`config.mk`:
```
export PLATFORM = ihp-sg13g2
export DESIGN_NAME = polaris_fetch_queue
export DESIGN_NICKNAME = d
export VERILOG_FILES = /design/src/rtl/polaris_pkg.sv /design/src/rtl/polaris_fetch_fifo.sv /design/src/rtl/polaris_fetch_queue.sv
export SDC_FILE = /design/constraint.sdc
export NUM_CORES = 1
export LEC_CHECK = 0
export BUFFER_PORTS_ARGS = -buffer_cell sg13g2_buf_1
export CAP_MARGIN = 0
export CORE_MARGIN = 25
export CORE_UTILIZATION = 55
export DETAILED_ROUTE_END_ITERATION = 6
export PLACE_DENSITY = 0.77
export SLEW_MARGIN = 10
export SYNTH_ARGS = -nofsm -noshare
export SYNTH_HDL_FRONTEND = slang
export SYNTH_SLANG_ARGS = --single-unit
```
`constraint.sdc`:
```
create_clock -name clk_i -period 2.1 [get_ports clk_i]
set_input_delay 0.21 -clock clk_i [delete_from_list [all_inputs] [get_ports clk_i]]
set_output_delay 0.21 -clock clk_i [all_outputs]
set_load 0.02 [all_outputs]
```
`src/rtl/polaris_pkg.sv`:
```
// Shared definitions for the Polaris instruction-fetch front end.
// Holds the I-master size encodings, the default reset vector, the prefetch
// FSM state encoding and the queue entry layout.
package polaris_pkg;

  // I-master transfer size encodings
  localparam logic [1:0] ISIZ_NONE = 2'b00;
  localparam logic [1:0] ISIZ_WORD = 2'b10;

  // First fetch address after reset (truncated to the address width in use)
  localparam logic [63:0] DEFAULT_RESET_VECTOR = 64'hFFFF_FFFF_FFFF_FF00;

  // Prefetcher states: IDLE waits for queue space, FETCH has a live request at
  // the fetch pc, DISCARD finishes a bus cycle whose data is no longer wanted.
  typedef enum logic [1:0] {
    FS_IDLE    = 2'd0,
    FS_FETCH   = 2'd1,
    FS_DISCARD = 2'd2
  } fetch_state_e;

  // One buffered fetch result. The pc is held at full 64-bit width; narrower
  // address configurations zero-extend into it.
  typedef struct packed {
    logic [63:0] pc;
    logic [31:0] instr;
  } fetch_entry_t;

endpackage

```
`src/rtl/polaris_fetch_fifo.sv`:
```
// Circular buffer of {pc, instruction} entries for the fetch queue.
// Ports:
//   clk_i, reset_ni   clock, asynchronous active-low reset (control state only)
//   flush_i           discard all entries; overrides push and pop
//   push_i, entry_i   write one entry at the tail
//   pop_i             advance the head; ignored while empty
//   count_o           number of valid entries ($clog2(DEPTH)+1 bits)
//   head_o            head entry, all zero while empty
module polaris_fetch_fifo
  import polaris_pkg::*;
#(
  parameter int DEPTH = 4,
  parameter int CW    = $clog2(DEPTH) + 1
) (
  input  logic          clk_i,
  input  logic          reset_ni,
  input  logic          flush_i,
  input  logic          push_i,
  input  fetch_entry_t  entry_i,
  input  logic          pop_i,
  output logic [CW-1:0] count_o,
  output fetch_entry_t  head_o
);

  localparam int PW = $clog2(DEPTH);

  logic [PW-1:0] rd_q, rd_d;
  logic [PW-1:0] wr_q, wr_d;
  logic [CW-1:0] count_q, count_d;
  fetch_entry_t  mem_q [DEPTH];
  logic          do_pop;

  assign do_pop = pop_i && (count_q != '0);

  // DEPTH is a power of two, so pointer increments wrap naturally.
  always_comb begin
    rd_d    = rd_q;
    wr_d    = wr_q;
    count_d = count_q;
    if (flush_i) begin
      rd_d    = '0;
      wr_d    = '0;
      count_d = '0;
    end else begin
      if (push_i) wr_d = wr_q + PW'(1);
      if (do_pop) rd_d = rd_q + PW'(1);
      case ({push_i, do_pop})
        2'b10:   count_d = count_q + CW'(1);
        2'b01:   count_d = count_q - CW'(1);
        default: count_d = count_q;
      endcase
    end
  end

  always_ff @(posedge clk_i or negedge reset_ni) begin
    if (!reset_ni) begin
      rd_q    <= '0;
      wr_q    <= '0;
      count_q <= '0;
    end else begin
      rd_q    <= rd_d;
      wr_q    <= wr_d;
      count_q <= count_d;
    end
  end

  // Storage needs no reset: nothing is visible unless count_q says so.
  always_ff @(posedge clk_i) begin
    if (push_i && !flush_i) mem_q[wr_q] <= entry_i;
  end

  assign count_o = count_q;
  assign head_o  = (count_q != '0) ? mem_q[rd_q] : '0;

endmodule

```
`src/rtl/polaris_fetch_queue.sv`:
```
// Autonomous instruction prefetcher for the Polaris core.
// Issues back-to-back 32-bit I-master reads and buffers {pc, instruction}
// pairs in a DEPTH-entry queue that the sequencer pops; redirects flush the
// queue and restart fetching at a new address.
// Ports:
//   clk_i, reset_ni        clock, asynchronous active-low reset
//   iack_i, idat_i         I-master acknowledge and read data
//   iadr_o, isiz_o         I-master request (isiz_o 2'b10 = word read, 00 = idle)
//   redirect_i,
//   redirect_pc_i          flush and restart fetch at redirect_pc_i
//   pop_i                  consumer takes the head entry
//   ir_valid_o, ir_o,
//   ir_pc_o                head entry (zero while empty)
//   misalign_o             sticky misaligned-redirect flag
// Build option: define POLARIS_FETCH_MISALIGN_TRAP_EN to trap misaligned
// redirect targets (sticky misalign_o, fetching stops until an aligned
// redirect). Without it the low two target bits are cleared silently and
// misalign_o is tied low.
module polaris_fetch_queue
  import polaris_pkg::*;
#(
  parameter int          AW           = 64,
  parameter int          DEPTH        = 4,
  parameter logic [63:0] RESET_VECTOR = DEFAULT_RESET_VECTOR
) (
  input  logic          clk_i,
  input  logic          reset_ni,
  input  logic          iack_i,
  input  logic [31:0]   idat_i,
  output logic [AW-1:0] iadr_o,
  output logic [1:0]    isiz_o,
  input  logic          redirect_i,
  input  logic [AW-1:0] redirect_pc_i,
  input  logic          pop_i,
  output logic          ir_valid_o,
  output logic [31:0]   ir_o,
  output logic [AW-1:0] ir_pc_o,
  output logic          misalign_o
);

  localparam int            CW   = $clog2(DEPTH) + 1;
  localparam logic [CW-1:0] FULL = CW'(DEPTH);
  localparam logic [AW-1:0] RV   = RESET_VECTOR[AW-1:0];

  fetch_state_e  state_q;
  logic [AW-1:0] fpc_q;
  logic [AW-1:0] iadr_q;
  logic [1:0]    isiz_q;

  logic [CW-1:0] count;
  logic [CW-1:0] count_after;
  fetch_entry_t  head;
  fetch_entry_t  push_entry;
  logic          push;
  logic          pop_eff;
  logic [AW-1:0] target;
  logic [AW-1:0] fpc_inc;
  logic          redir_bad;
  logic          fetch_hold;

  // Data acked while a redirect is present belongs to the old stream.
  assign push    = (state_q == FS_FETCH) && iack_i && !redirect_i;
  assign pop_eff = pop_i && (count != '0) && !redirect_i;
  assign target  = {redirect_pc_i[AW-1:2], 2'b00};
  assign fpc_inc = fpc_q + AW'(4);

  // Occupancy after this cycle's push/pop; lets IDLE restart fetching in the
  // same cycle a pop frees a slot.
  always_comb begin
    count_after = count + CW'(push) - CW'(pop_eff);
  end

  assign push_entry.pc    = 64'(fpc_q);
  assign push_entry.instr = idat_i;

`ifdef POLARIS_FETCH_MISALIGN_TRAP_EN
  logic misalign_q;

  assign redir_bad = redirect_i && (redirect_pc_i[1:0] != 2'b00);

  // Every redirect re-evaluates the flag: misaligned sets it, aligned clears it.
  always_ff @(posedge clk_i or negedge reset_ni) begin
    if (!reset_ni) begin
      misalign_q <= 1'b0;
    end else if (redirect_i) begin
      misalign_q <= redir_bad;
    end
  end

  assign fetch_hold = misalign_q;
  assign misalign_o = misalign_q;
`else
  logic unused_pc_lo;

  assign unused_pc_lo = ^redirect_pc_i[1:0];
  assign redir_bad    = 1'b0;
  assign fetch_hold   = 1'b0;
  assign misalign_o   = 1'b0;
`endif

  always_ff @(posedge clk_i or negedge reset_ni) begin
    if (!reset_ni) begin
      state_q <= FS_IDLE;
      fpc_q   <= RV;
      iadr_q  <= '0;
      isiz_q  <= ISIZ_NONE;
    end else if (redir_bad) begin
      // Trapped target: stop fetching until an aligned redirect arrives.
      state_q <= FS_IDLE;
      iadr_q  <= '0;
      isiz_q  <= ISIZ_NONE;
    end else if (redirect_i) begin
      fpc_q <= target;
      if ((state_q != FS_IDLE) && !iack_i) begin
        // Bus cycle still open: let it finish at the old address.
        state_q <= FS_DISCARD;
      end else begin
        state_q <= FS_FETCH;
        iadr_q  <= target;
        isiz_q  <= ISIZ_WORD;
      end
    end else begin
      case (state_q)
        FS_IDLE: begin
          if (!fetch_hold && (count_after < FULL)) begin
            state_q <= FS_FETCH;
            iadr_q  <= fpc_q;
            isiz_q  <= ISIZ_WORD;
          end
        end
        FS_FETCH: begin
          if (iack_i) begin
            fpc_q <= fpc_inc;
            if (count_after == FULL) begin
              state_q <= FS_IDLE;
              iadr_q  <= '0;
              isiz_q  <= ISIZ_NONE;
            end else begin
              iadr_q <= fpc_inc;
            end
          end
        end
        FS_DISCARD: begin
          // Queue was flushed on entry and cannot fill here, so refetch directly.
          if (iack_i) begin
            state_q <= FS_FETCH;
            iadr_q  <= fpc_q;
          end
        end
        default: begin
          state_q <= FS_IDLE;
          iadr_q  <= '0;
          isiz_q  <= ISIZ_NONE;
        end
      endcase
    end
  end

  polaris_fetch_fifo #(
    .DEPTH (DEPTH),
    .CW    (CW)
  ) u_fifo (
    .clk_i    (clk_i),
    .reset_ni (reset_ni),
    .flush_i  (redirect_i),
    .push_i   (push),
    .entry_i  (push_entry),
    .pop_i    (pop_eff),
    .count_o  (count),
    .head_o   (head)
  );

  assign iadr_o     = iadr_q;
  assign isiz_o     = isiz_q;
  assign ir_valid_o = (count != '0);
  assign ir_o       = head.instr;
  assign ir_pc_o    = head.pc[AW-1:0];

endmodule

```
==> impl_metrics.env, run 1 <==
export IMPL_status="finished, violations left"
export IMPL_failed_checks="max-fanout violations"
export IMPL_setup_tns_final_ns=0
export IMPL_cp_arrival_ns=2.15
export IMPL_crit_type="flop to flop"
export IMPL_fmax_mhz=511
export IMPL_io_buffers=258
export IMPL_grt_use_total_pct=11.2
export IMPL_worst_setup_path_end_kind="flop"
export IMPL_fin_worst_skew_ns=0.00987
export IMPL_ant_nets=0
export IMPL_fin_ws_ns=0.144
export IMPL_regToRegSetupSlack_ns=0.14
export IMPL_design_core_area_um2=83400
export IMPL_clkSlewWorstSetupHoldPaths_ns=0.03
export IMPL_worst_pin_slew_ns=0.504
export IMPL_nets=3311
export IMPL_postLayoutCellArea_um2=55300
export IMPL_peakVddDrop_v=0.0125
export IMPL_rows=76
export IMPL_routed_wirelength_um=102000
export IMPL_cap_violations=0
export IMPL_min_path_type="primary input to flop"
export IMPL_slew_violations=0
export IMPL_die_w_um=341
export IMPL_synth_top_area_cell="dfrbpq_1"
export IMPL_ys_flop_type="dfrbpq_1"
export IMPL_synth_top_cell_area_share_pct=53.7
export IMPL_drive_above_1_share_pct=5.02
export IMPL_p_total_uw=30400
export IMPL_cts_htree_levels=4
export IMPL_drv_fanout=1
export IMPL_path_max_fanout=8
export IMPL_die_area_um2=116000
export IMPL_drtPass1Iterations=5
export IMPL_netSwitchingPower_uw=6200
export IMPL_clockBufferDepth=3
export IMPL_yosys_top_cells_area="dfrbpq_1 54%, mux4_1 7.7%, mux2_1 6.0%"
export IMPL_grt_overflow_total=0
export IMPL_grt_pass1_wl_um=154000
export IMPL_route_detailed_drc=0
export IMPL_cp_required_ns=2.29
export IMPL_grt_max_degree=17
export IMPL_intPower_uw=24200
export IMPL_post_route_period_util_pct=93.1
export IMPL_place_area_um2=51500
export IMPL_via_count=20200
export IMPL_synth_seq_area_share_pct=53.7
export IMPL_grt_setup_unrepaired="false"
export IMPL_powerDensity_nw_per_um2=549
export IMPL_crit_path_start_kind="flop"
export IMPL_hold_violations=0
export IMPL_die_h_um=341
export IMPL_ys_top_cells_by_count="511 x dfrbpq_1, 326 x nand2_1, 299 x o21ai_1, 159 x buf_1, 153 x mux2_1"
export IMPL_pwr_share_comb_pct=16.0
export IMPL_ios=265
export IMPL_mappedNetlistArea_um2=46700
export IMPL_place_ws_ns=0.106
export IMPL_leakage_uw=2.13
export IMPL_clk_latency_ns=0.32
export IMPL_avgViaCountPerCell=6.31
export IMPL_max_slew_margin_pct=79.9
export IMPL_grt_antenna_before_repair=1
export IMPL_initial_core_util_pct=55.9
export IMPL_gp_congestion=0.551
export IMPL_cts_root_buffer="buf_16"
export IMPL_dp_hpwl_um=79500
export IMPL_yosys_warnings=1
export IMPL_routedWlPerCell_um=31.8
export IMPL_synthCells=2406
export IMPL_synth_cell_types=38
export IMPL_seq_power_share_pct=56.0
export IMPL_period_minus_slack_ns=1.96
export IMPL_synth_most_common_cell="dfrbpq_1"
export IMPL_ys_ff_latch=511
export IMPL_insertedDiodeCount=0
export IMPL_grt_pass1_vias=20500
export IMPL_clkPwrFrac_pct=28.0
export IMPL_drt_iter0_markers=1371
export IMPL_layout_area_overhead_vs_synth_pct=18.5
export IMPL_cts_inserted_buffers=81
export IMPL_clock_sinks=511
export IMPL_setup_viol=0
export IMPL_syn_area_per_cell_um2=19.4
export IMPL_taps=0
export IMPL_sw_frac_of_total_pct=20.4
export IMPL_cts_tree="built"
## power by group through the flow
stage / sequential (uW) / clock, uW / combinational, uW
after floorplan: 16800 / 0 / 3540
after global placement: 16900 / 0 / 4690
after detailed placement: 17100 / 0 / 4820
after CTS: 17000 / 8540 / 4880
after global routing: 17100 / 8890 / 5290
final: 17000 / 8510 / 4860
## critical path, stage by stage, from the launching register on
cell      delay [ns]
dfrbpq_1        0.24
nand3b_1        0.23
buf_1           0.16
buf_1           0.15
nor2_1          0.11
nand3_1         0.17
buf_4           0.16
buf_1           0.15
buf_1           0.24
mux2_1          0.20
## layer usage
metal	wire (um)	up-vias	track usage, %
Metal5	180	-	0
Metal4	4400	17	0.432
Metal3	44600	634	17.5
Metal2	52800	9526	27.9
Metal1	-	10100	-
## repair_timing
action / in CTS / in global routing
hold endpoints to repair: 1 / 1
hold buffers: 1 / 1
resized for setup: 1 / 3
pin swaps: 0 / 2
setup buffers: 0 / 4
setup endpoints to repair: 41 / 54
## path summary, 6_finish.rpt
check	from	cells after the start	end
setup / recovery	state_q[0]$_DFFE_PN0P_	9	u_fifo.mem_q[3][13]$_DFFE_PP_
hold / removal	redirect_pc_i[36]	2	fpc_q[36]$_DFFE_PN1P_
setup reg to reg	state_q[0]$_DFFE_PN0P_	9	u_fifo.mem_q[3][13]$_DFFE_PP_
hold reg to reg	u_fifo.mem_q[0][77]$_DFFE_PP_	2	u_fifo.mem_q[0][77]$_DFFE_PP_
max in group asynchronous	reset_ni	4	iadr_o[57]$_DFFE_PN0P_
min in group asynchronous	reset_ni	1	iadr_o[34]$_DFFE_PN0P_
## cells in the final DEF, fill, tap and decap left out, drive strengths merged, types with 11 or more instances in the layout
cell / count
mux4: 94
nor2: 87
nor3: 60
nor4: 24
a21oi: 91
nand3: 41
a22oi: 28
nand2: 327
and2: 32
or4: 12
xnor2: 48
buf: 697
a221oi: 42
xor2: 38
nand4: 11
nand2b: 14
dfrbpq: 511
o21ai: 299
tiehi: 376
mux2: 153
inv: 57
or2: 13
a21o: 11
nor2b: 115
## per-stage QoR
step / hold WS (ns) / util, % / std cells
3_5_place_dp: 0.276 / 61.7 / 3121
4_1_cts: 0.00117 / 66.1 / 3204
5_1_grt: 0.0128 / 66.2 / 3209
2_1_floorplan: 0.262 / - / 2784
3_3_place_gp: 0.271 / 61.7 / 3121
6_report: 0.0639 / 66.2 / 3209
## cell type report
type / instances / area, um^2
tie cells: 380 / 2760
clock inverters: 1 / 5.44
clock buffers: 81 / 3670
fillers: 3846 / 28200
flip-flops and latches: 511 / 25000
multi-input cells: 1562 / 18700
inverters: 56 / 305
repair buffers: 618 / 4810
## flip-flops by register name, summed over array words and instances (netlist names)
name	cells
u_fifo.count_o	3
iadr_o	63
fpc_q	62
u_fifo.wr_q	2
isiz_o	1
u_fifo.rd_q	2
state_q	2
u_fifo.mem_q	376
## kinds of logic after synthesis
logic type / Yosys count / synth area share [%]
other cells: 2 / 0.0311
xor+xnor: 86 / 2.68
compound gates: 471 / 9.85
buf+inv: 331 / 6.31
mux: 247 / 13.6
simple gates: 758 / 13.8
flops: 511 / 53.7
No activity file was read; power rests on OpenSTA's default activity.
==> run 2: changes to the inputs <==
--- a/config.mk
+++ b/config.mk
@@ -14,4 +14,5 @@
 export SLEW_MARGIN = 10
 export SYNTH_ARGS = -nofsm -noshare
 export SYNTH_HDL_FRONTEND = slang
+export SYNTH_HIERARCHICAL = 1
 export SYNTH_SLANG_ARGS = --single-unit
==> run 2 against run 1 <==
The flow still finishes with violations (max-fanout violations). Clock skew shrank 0.0016 ns. Sequential power shrank 6%. Synthesized area grew 3.2%. Sequential share of layout area shrank 0.44 points. Register-to-register slack lost 0.04 ns. Combinational power shrank 36%. Critical path depth shrank 1. Worst setup slack lost 0.044 ns. Total power shrank 4.8%. Final cell count shrank 7.9%. Clock power grew 16%.
==> impl_metrics.env, run 2 <==
export IMPL_rows=77
export IMPL_fillers=3868
export IMPL_grt_metal4_usage_pct=0.307
export IMPL_nets=3043
export IMPL_initial_core_util_pct=56.0
export IMPL_use_metal3_pct=17.4
export IMPL_die_area_um2=120000
export IMPL_yosys_warnings=4
export IMPL_layout_area_overhead_vs_synth_pct=17.8
export IMPL_failed_checks="max-fanout violations"
export IMPL_grt_antenna_before_repair=1
export IMPL_ys_top_cells_by_count="519 x dfrbpq_1, 370 x mux2_1, 138 x and2_1, 96 x mux4_1, 92 x o21ai_1"
export IMPL_final_cell_mix="519 x dfrbpq_1, 476 x buf_1, 384 x tiehi"
export IMPL_grt_overflow_total=0
export IMPL_dp_hpwl_um=78300
export IMPL_clk_latency_ns=0.33
export IMPL_taps=0
export IMPL_ys_flop_type="dfrbpq_1"
export IMPL_cp_required_ns=2.29
export IMPL_place_ws_ns=0.124
export IMPL_period_minus_slack_ns=2.00
export IMPL_place_area_um2=52300
export IMPL_ys_ff_latch=519
export IMPL_max_slew_margin_pct=81.3
export IMPL_ant_nets=0
export IMPL_ios=265
export IMPL_synth_top_area_cell="dfrbpq_1"
export IMPL_utilization_pct=66.0
export IMPL_cts_setup_buffers=0
export IMPL_post_route_period_util_pct=95.2
export IMPL_grt_max_degree=17
export IMPL_fmax_mhz=500
export IMPL_clkSlewWorstSetupHoldPaths_ns=0.02
export IMPL_cts_hold_buf=0
export IMPL_p_total_uw=28900
export IMPL_synth_most_common_cell="dfrbpq_1"
export IMPL_synth_seq_area_share_pct=52.8
export IMPL_cts_root_buffer="buf_16"
export IMPL_routedWlPerCell_um=34.1
export IMPL_cp_arrival_ns=2.19
export IMPL_grt_setup_unrepaired="false"
export IMPL_slew_violations=0
export IMPL_synthCells=2119
export IMPL_worst_pin_slew_ns=0.468
export IMPL_busiest_layer="Metal2"
export IMPL_crit_type="flop to flop"
export IMPL_grt_use_total_pct=10.8
export IMPL_leakage_uw=2.23
export IMPL_synth_top_cell_area_share_pct=52.8
export IMPL_powerDensity_nw_per_um2=510
export IMPL_peakVddDrop_v=0.00825
export IMPL_status="finished, violations left"
export IMPL_avgViaCountPerCell=6.29
export IMPL_cap_violations=0
export IMPL_largest_reg_flops=384
export IMPL_drtPass1Iterations=5
export IMPL_setup_tns_final_ns=0
export IMPL_cts_inserted_buffers=82
export IMPL_setup_viol=0
export IMPL_synth_cell_types=40
export IMPL_cts_tree="built"
export IMPL_min_path_type="primary input to flop"
export IMPL_mappedNetlistArea_um2=48100
export IMPL_syn_area_per_cell_um2=22.7
export IMPL_drt_iter0_markers=1166
export IMPL_hold_violations=0
export IMPL_grt_pass1_wl_um=152000
export IMPL_path_max_fanout=7
export IMPL_top_register="u_fifo/mem_q"
export IMPL_routed_wirelength_um=101000
export IMPL_grt_metal2_usage_pct=26.2
export IMPL_clock_sinks=519
export IMPL_die_h_um=346
export IMPL_die_w_um=346
export IMPL_grt_pass1_vias=19700
export IMPL_io_buffers=260
export IMPL_via_count=18600
export IMPL_cts_htree_levels=4
export IMPL_design_core_area_um2=85900
export IMPL_ctsResizeCount=0
export IMPL_yosys_top_cells_area="dfrbpq_1 53%, mux2_1 14%, mux4_1 7.6%"
export IMPL_drive_above_1_share_pct=7.04
export IMPL_route_detailed_drc=0
export IMPL_gp_congestion=0.548
export IMPL_drv_fanout=1
export IMPL_fin_worst_skew_ns=0.00825
export IMPL_crit_path_start_kind="flop"
export IMPL_final_common_cell="dfrbpq_1"
export IMPL_fin_ws_ns=0.101
export IMPL_clockBufferDepth=3
export IMPL_postLayoutCellArea_um2=56700
export IMPL_worst_setup_path_end_kind="flop"
==> run 2: where the power goes <==
part	internal, uW	switching (uW)
registers	15300	601
logic	1570	1540
clock network	6700	3170
==> run 2: through the flow <==
stage          cells  hold slack [ns]
2_1_floorplan   2511            0.283
3_3_place_gp    2857            0.271
3_5_place_dp    2858            0.276
4_1_cts         2956          0.00295
5_1_grt         2957           0.0175
6_report        2957           0.0422
==> run 2: per-layer routing <==
layer   share of wire, %  wire (um)  vias up
Metal1                 -          -     9337
Metal2                52      52500     8804
Metal3                45      45200      464
Metal4               3.1       3170        9
Metal5             0.060         61        -
==> run 2: worst max-delay path, cell delays in order (launching register included) <==
cell      delay [ns]
dfrbpq_1        0.22
or4_1           0.34
or4_1           0.26
nor4_2          0.26
buf_1           0.22
nand3_1         0.19
o21ai_1         0.14
nand3_1         0.13
a22oi_1         0.10
==> run 2: worst paths after layout <==
path / start / endpoint / slack (ns) / cells after the start
setup reg to reg: fpc_q[9]$_DFFE_PN1P_ / iadr_o[43]$_DFFE_PN0P_ / 0.10 / 8
hold reg to reg: iadr_o[1]$_DFFE_PN0P_ / iadr_o[1]$_DFFE_PN0P_ / 0.28 / 1
max in group asynchronous: reset_ni / fpc_q[15]$_DFFE_PN1P_ / 1.16 / 4
hold / removal: redirect_pc_i[37] / fpc_q[37]$_DFFE_PN1P_ / 0.04 / 2
setup / recovery: fpc_q[9]$_DFFE_PN1P_ / iadr_o[43]$_DFFE_PN0P_ / 0.10 / 8
min in group asynchronous: reset_ni / iadr_o[38]$_DFFE_PN0P_ / 0.29 / 1
==> run 2: cells by family after synthesis <==
family,after synthesis,synth area share (%)
xor gates and xnor gates,79,2.38
DFF,519,52.8
muxes,490,22.5
other,2,0.0302
and+or+nand+nor,501,9.55
AOI/OAI and AO/OA,258,5.69
buffers and inverters,270,6.97
==> run 2: final cells by class <==
class                   instances  area [um^2]  share of cell area (%)
flip-flops and latches        519        25400                    44.9
multi-input cells            1328        19300                    34.1
clock buffers                  97         4400                    7.76
repair buffers                537         4210                    7.43
tie cells                     394         2860                    5.05
inverters                      80          435                   0.768
clock inverters                 1         5.44                 0.00960
diodes                          1         5.44                 0.00960
==> run 3: changes to the inputs <==
--- a/config.mk
+++ b/config.mk
@@ -11,6 +11,7 @@
 export CORE_UTILIZATION = 55
 export DETAILED_ROUTE_END_ITERATION = 6
 export PLACE_DENSITY = 0.77
+export REMOVE_ABC_BUFFERS = 1
 export SLEW_MARGIN = 10
 export SYNTH_ARGS = -nofsm -noshare
 export SYNTH_HDL_FRONTEND = slang
==> run 3 against run 2 <==
The run still ends with max-fanout violations unresolved. Flip-flop and latch count stayed put. Die area is the same. Non-clock buffer count grew 7.
==> impl_metrics.env, run 3 (synthesized netlist as in run 2, its figures left out) <==
export IMPL_status="finished, violations left"
export IMPL_failed_checks="max-fanout violations"
export IMPL_drtPass1Iterations=5
export IMPL_grt_overflow_total=0
export IMPL_fin_worst_skew_ns=0.00632
export IMPL_clockBufferDepth=3
export IMPL_worst_pin_slew_ns=0.381
export IMPL_die_w_um=346
export IMPL_clkSlewWorstSetupHoldPaths_ns=0.02
export IMPL_grt_pass1_wl_um=151000
export IMPL_worst_setup_path_end_kind="flop"
export IMPL_cts_htree_levels=4
export IMPL_period_minus_slack_ns=1.97
export IMPL_layout_area_overhead_vs_synth_pct=18.2
export IMPL_dp_hpwl_um=78400
export IMPL_top_register="u_fifo/mem_q"
export IMPL_slew_violations=0
export IMPL_place_area_um2=52300
export IMPL_io_buffers=260
export IMPL_clock_sinks=519
export IMPL_pwr_share_comb_pct=10.8
export IMPL_worst_path_stages=8
export IMPL_design_core_area_um2=85900
export IMPL_ff2ff_path_depth=8
export IMPL_insertedDiodeCount=0
export IMPL_ios=265
export IMPL_intPower_uw=23600
export IMPL_grt_pass1_vias=19500
export IMPL_cp_required_ns=2.29
export IMPL_grt_antenna_before_repair=0
export IMPL_gp_congestion=0.549
export IMPL_postLayoutCellArea_um2=56900
export IMPL_max_slew_margin_pct=84.8
export IMPL_taps=0
export IMPL_drt_iter0_markers=1113
export IMPL_path_cells="or4_1 -> nor4_2 -> and4_1 -> buf_8 -> nand3_1 -> nor2_1 -> xnor2_1 -> a21oi_1"
export IMPL_powerDensity_nw_per_um2=507
export IMPL_cp_arrival_ns=2.16
export IMPL_routedWlPerCell_um=34.3
export IMPL_grt_setup_unrepaired="false"
export IMPL_path_max_fanout=7
export IMPL_cts_root_buffer="buf_16"
export IMPL_final_cell_mix="518 x dfrbpq_1, 469 x buf_1, 384 x tiehi"
export IMPL_path_delay_family="simple AND/OR/NAND/NOR gates"
export IMPL_seq_power_share_pct=55.2
export IMPL_grt_max_degree=17
export IMPL_clkPwrFrac_pct=34.1
export IMPL_crit_path_start_kind="flop"
export IMPL_route_detailed_drc=0
export IMPL_ant_nets=0
export IMPL_drive_above_1_share_pct=7.42
export IMPL_cts_inserted_buffers=82
export IMPL_min_path_type="primary input to flop"
export IMPL_utilization_pct=66.2
export IMPL_sw_frac_of_total_pct=18.2
export IMPL_rows=77
export IMPL_drv_fanout=1
export IMPL_largest_reg_flops=384
export IMPL_fmax_mhz=507
export IMPL_cts_tree="built"
export IMPL_final_common_cell="dfrbpq_1"
export IMPL_hold_violations=0
export IMPL_slowest_delay_ns=0.38
export IMPL_via_count=18600
export IMPL_netSwitchingPower_uw=5250
export IMPL_setup_viol=0
export IMPL_die_area_um2=120000
export IMPL_avgViaCountPerCell=6.26
export IMPL_fillers=3802
export IMPL_hold_depth=2
export IMPL_critPathSlowestCell="and4_1"
export IMPL_setup_tns_final_ns=0
export IMPL_grt_use_total_pct=10.8
export IMPL_clk_latency_ns=0.32
export IMPL_path_buf_inv=1
export IMPL_post_route_period_util_pct=93.9
export IMPL_peakVddDrop_v=0.00733
export IMPL_nets=3050
export IMPL_initial_core_util_pct=56.0
export IMPL_leakage_uw=2.23
export IMPL_crit_type="flop to flop"
export IMPL_routed_wirelength_um=101000
export IMPL_die_h_um=346
export IMPL_cap_violations=0
==> run 3: cell types whose count changed in the layout (fill, tap and decap cells not counted) <==
cell,before,now
buf_1,476,469
dfrbpq_2,0,1
buf_4,13,10
dfrbpq_1,519,518
buf_8,9,17
antennanp,1,0
dlygate4sd3_1,0,3
buf_2,39,45
==> run 3: power groups by stage <==
stage | registers (uW) | clock network, uW | logic, uW
finish | 15900 | 9830 | 3110
global placement | 15900 | 0 | 2990
CTS | 15900 | 9850 | 3110
detailed placement | 16000 | 0 | 3060
global route | 16000 | 10200 | 3380
floorplan | 15900 | 0 | 2040
==> run 3: final cells by class <==
type | instances | area (um^2) | share of cell area [%]
clock buffers | 97 | 4400 | 7.74
clock inverters | 1 | 5.44 | 0.00957
inverters | 80 | 435 | 0.766
multi-input cells | 1328 | 19300 | 34.0
flip-flops and latches | 519 | 25400 | 44.7
tie cells | 394 | 2860 | 5.03
repair buffers | 544 | 4410 | 7.75
==> run 3: repair_timing <==
action,CTS,global route
hold endpoints to repair,3,0
setup buffers,0,6
endpoints found under the setup margin,0,28
hold buffers,3,0
gates resized for setup,0,1
==> run 3: path summary, 6_finish.rpt <==
kind                       slack (ns)                    from                      to
max in group asynchronous        1.23                reset_ni   fpc_q[48]$_DFFE_PN1P_
max reg2reg                      0.13    fpc_q[9]$_DFFE_PN1P_   fpc_q[48]$_DFFE_PN1P_
min                              0.06       redirect_pc_i[21]   fpc_q[21]$_DFFE_PN1P_
max                              0.13    fpc_q[9]$_DFFE_PN1P_   fpc_q[48]$_DFFE_PN1P_
min reg2reg                      0.28  iadr_o[36]$_DFFE_PN0P_  iadr_o[36]$_DFFE_PN0P_
min in group asynchronous        0.40                reset_ni   fpc_q[16]$_DFFE_PN1P_
==> run 3: stage by stage <==
stage                     instances  setup slack, ns  hold slack, ns  power [uW]
after floorplan                2321            -2.39           0.263       18000
after global placement         2856            0.157           0.274       18900
after detailed placement       2856           0.0698           0.275       19100
after CTS                      2957           0.0597          0.0178       28900
after global routing           2963           0.0200          0.0160       29600
final                          2963            0.129          0.0565       28900
==> run 3: routing by layer <==
metal / wire length (um) / track usage (%) / up-vias
Metal1: - / - / 9352
Metal2: 52300 / 26.2 / 8693
Metal3: 45600 / 17.5 / 501
Metal4: 3580 / 0.268 / 4
Metal5: 14 / 0 / -
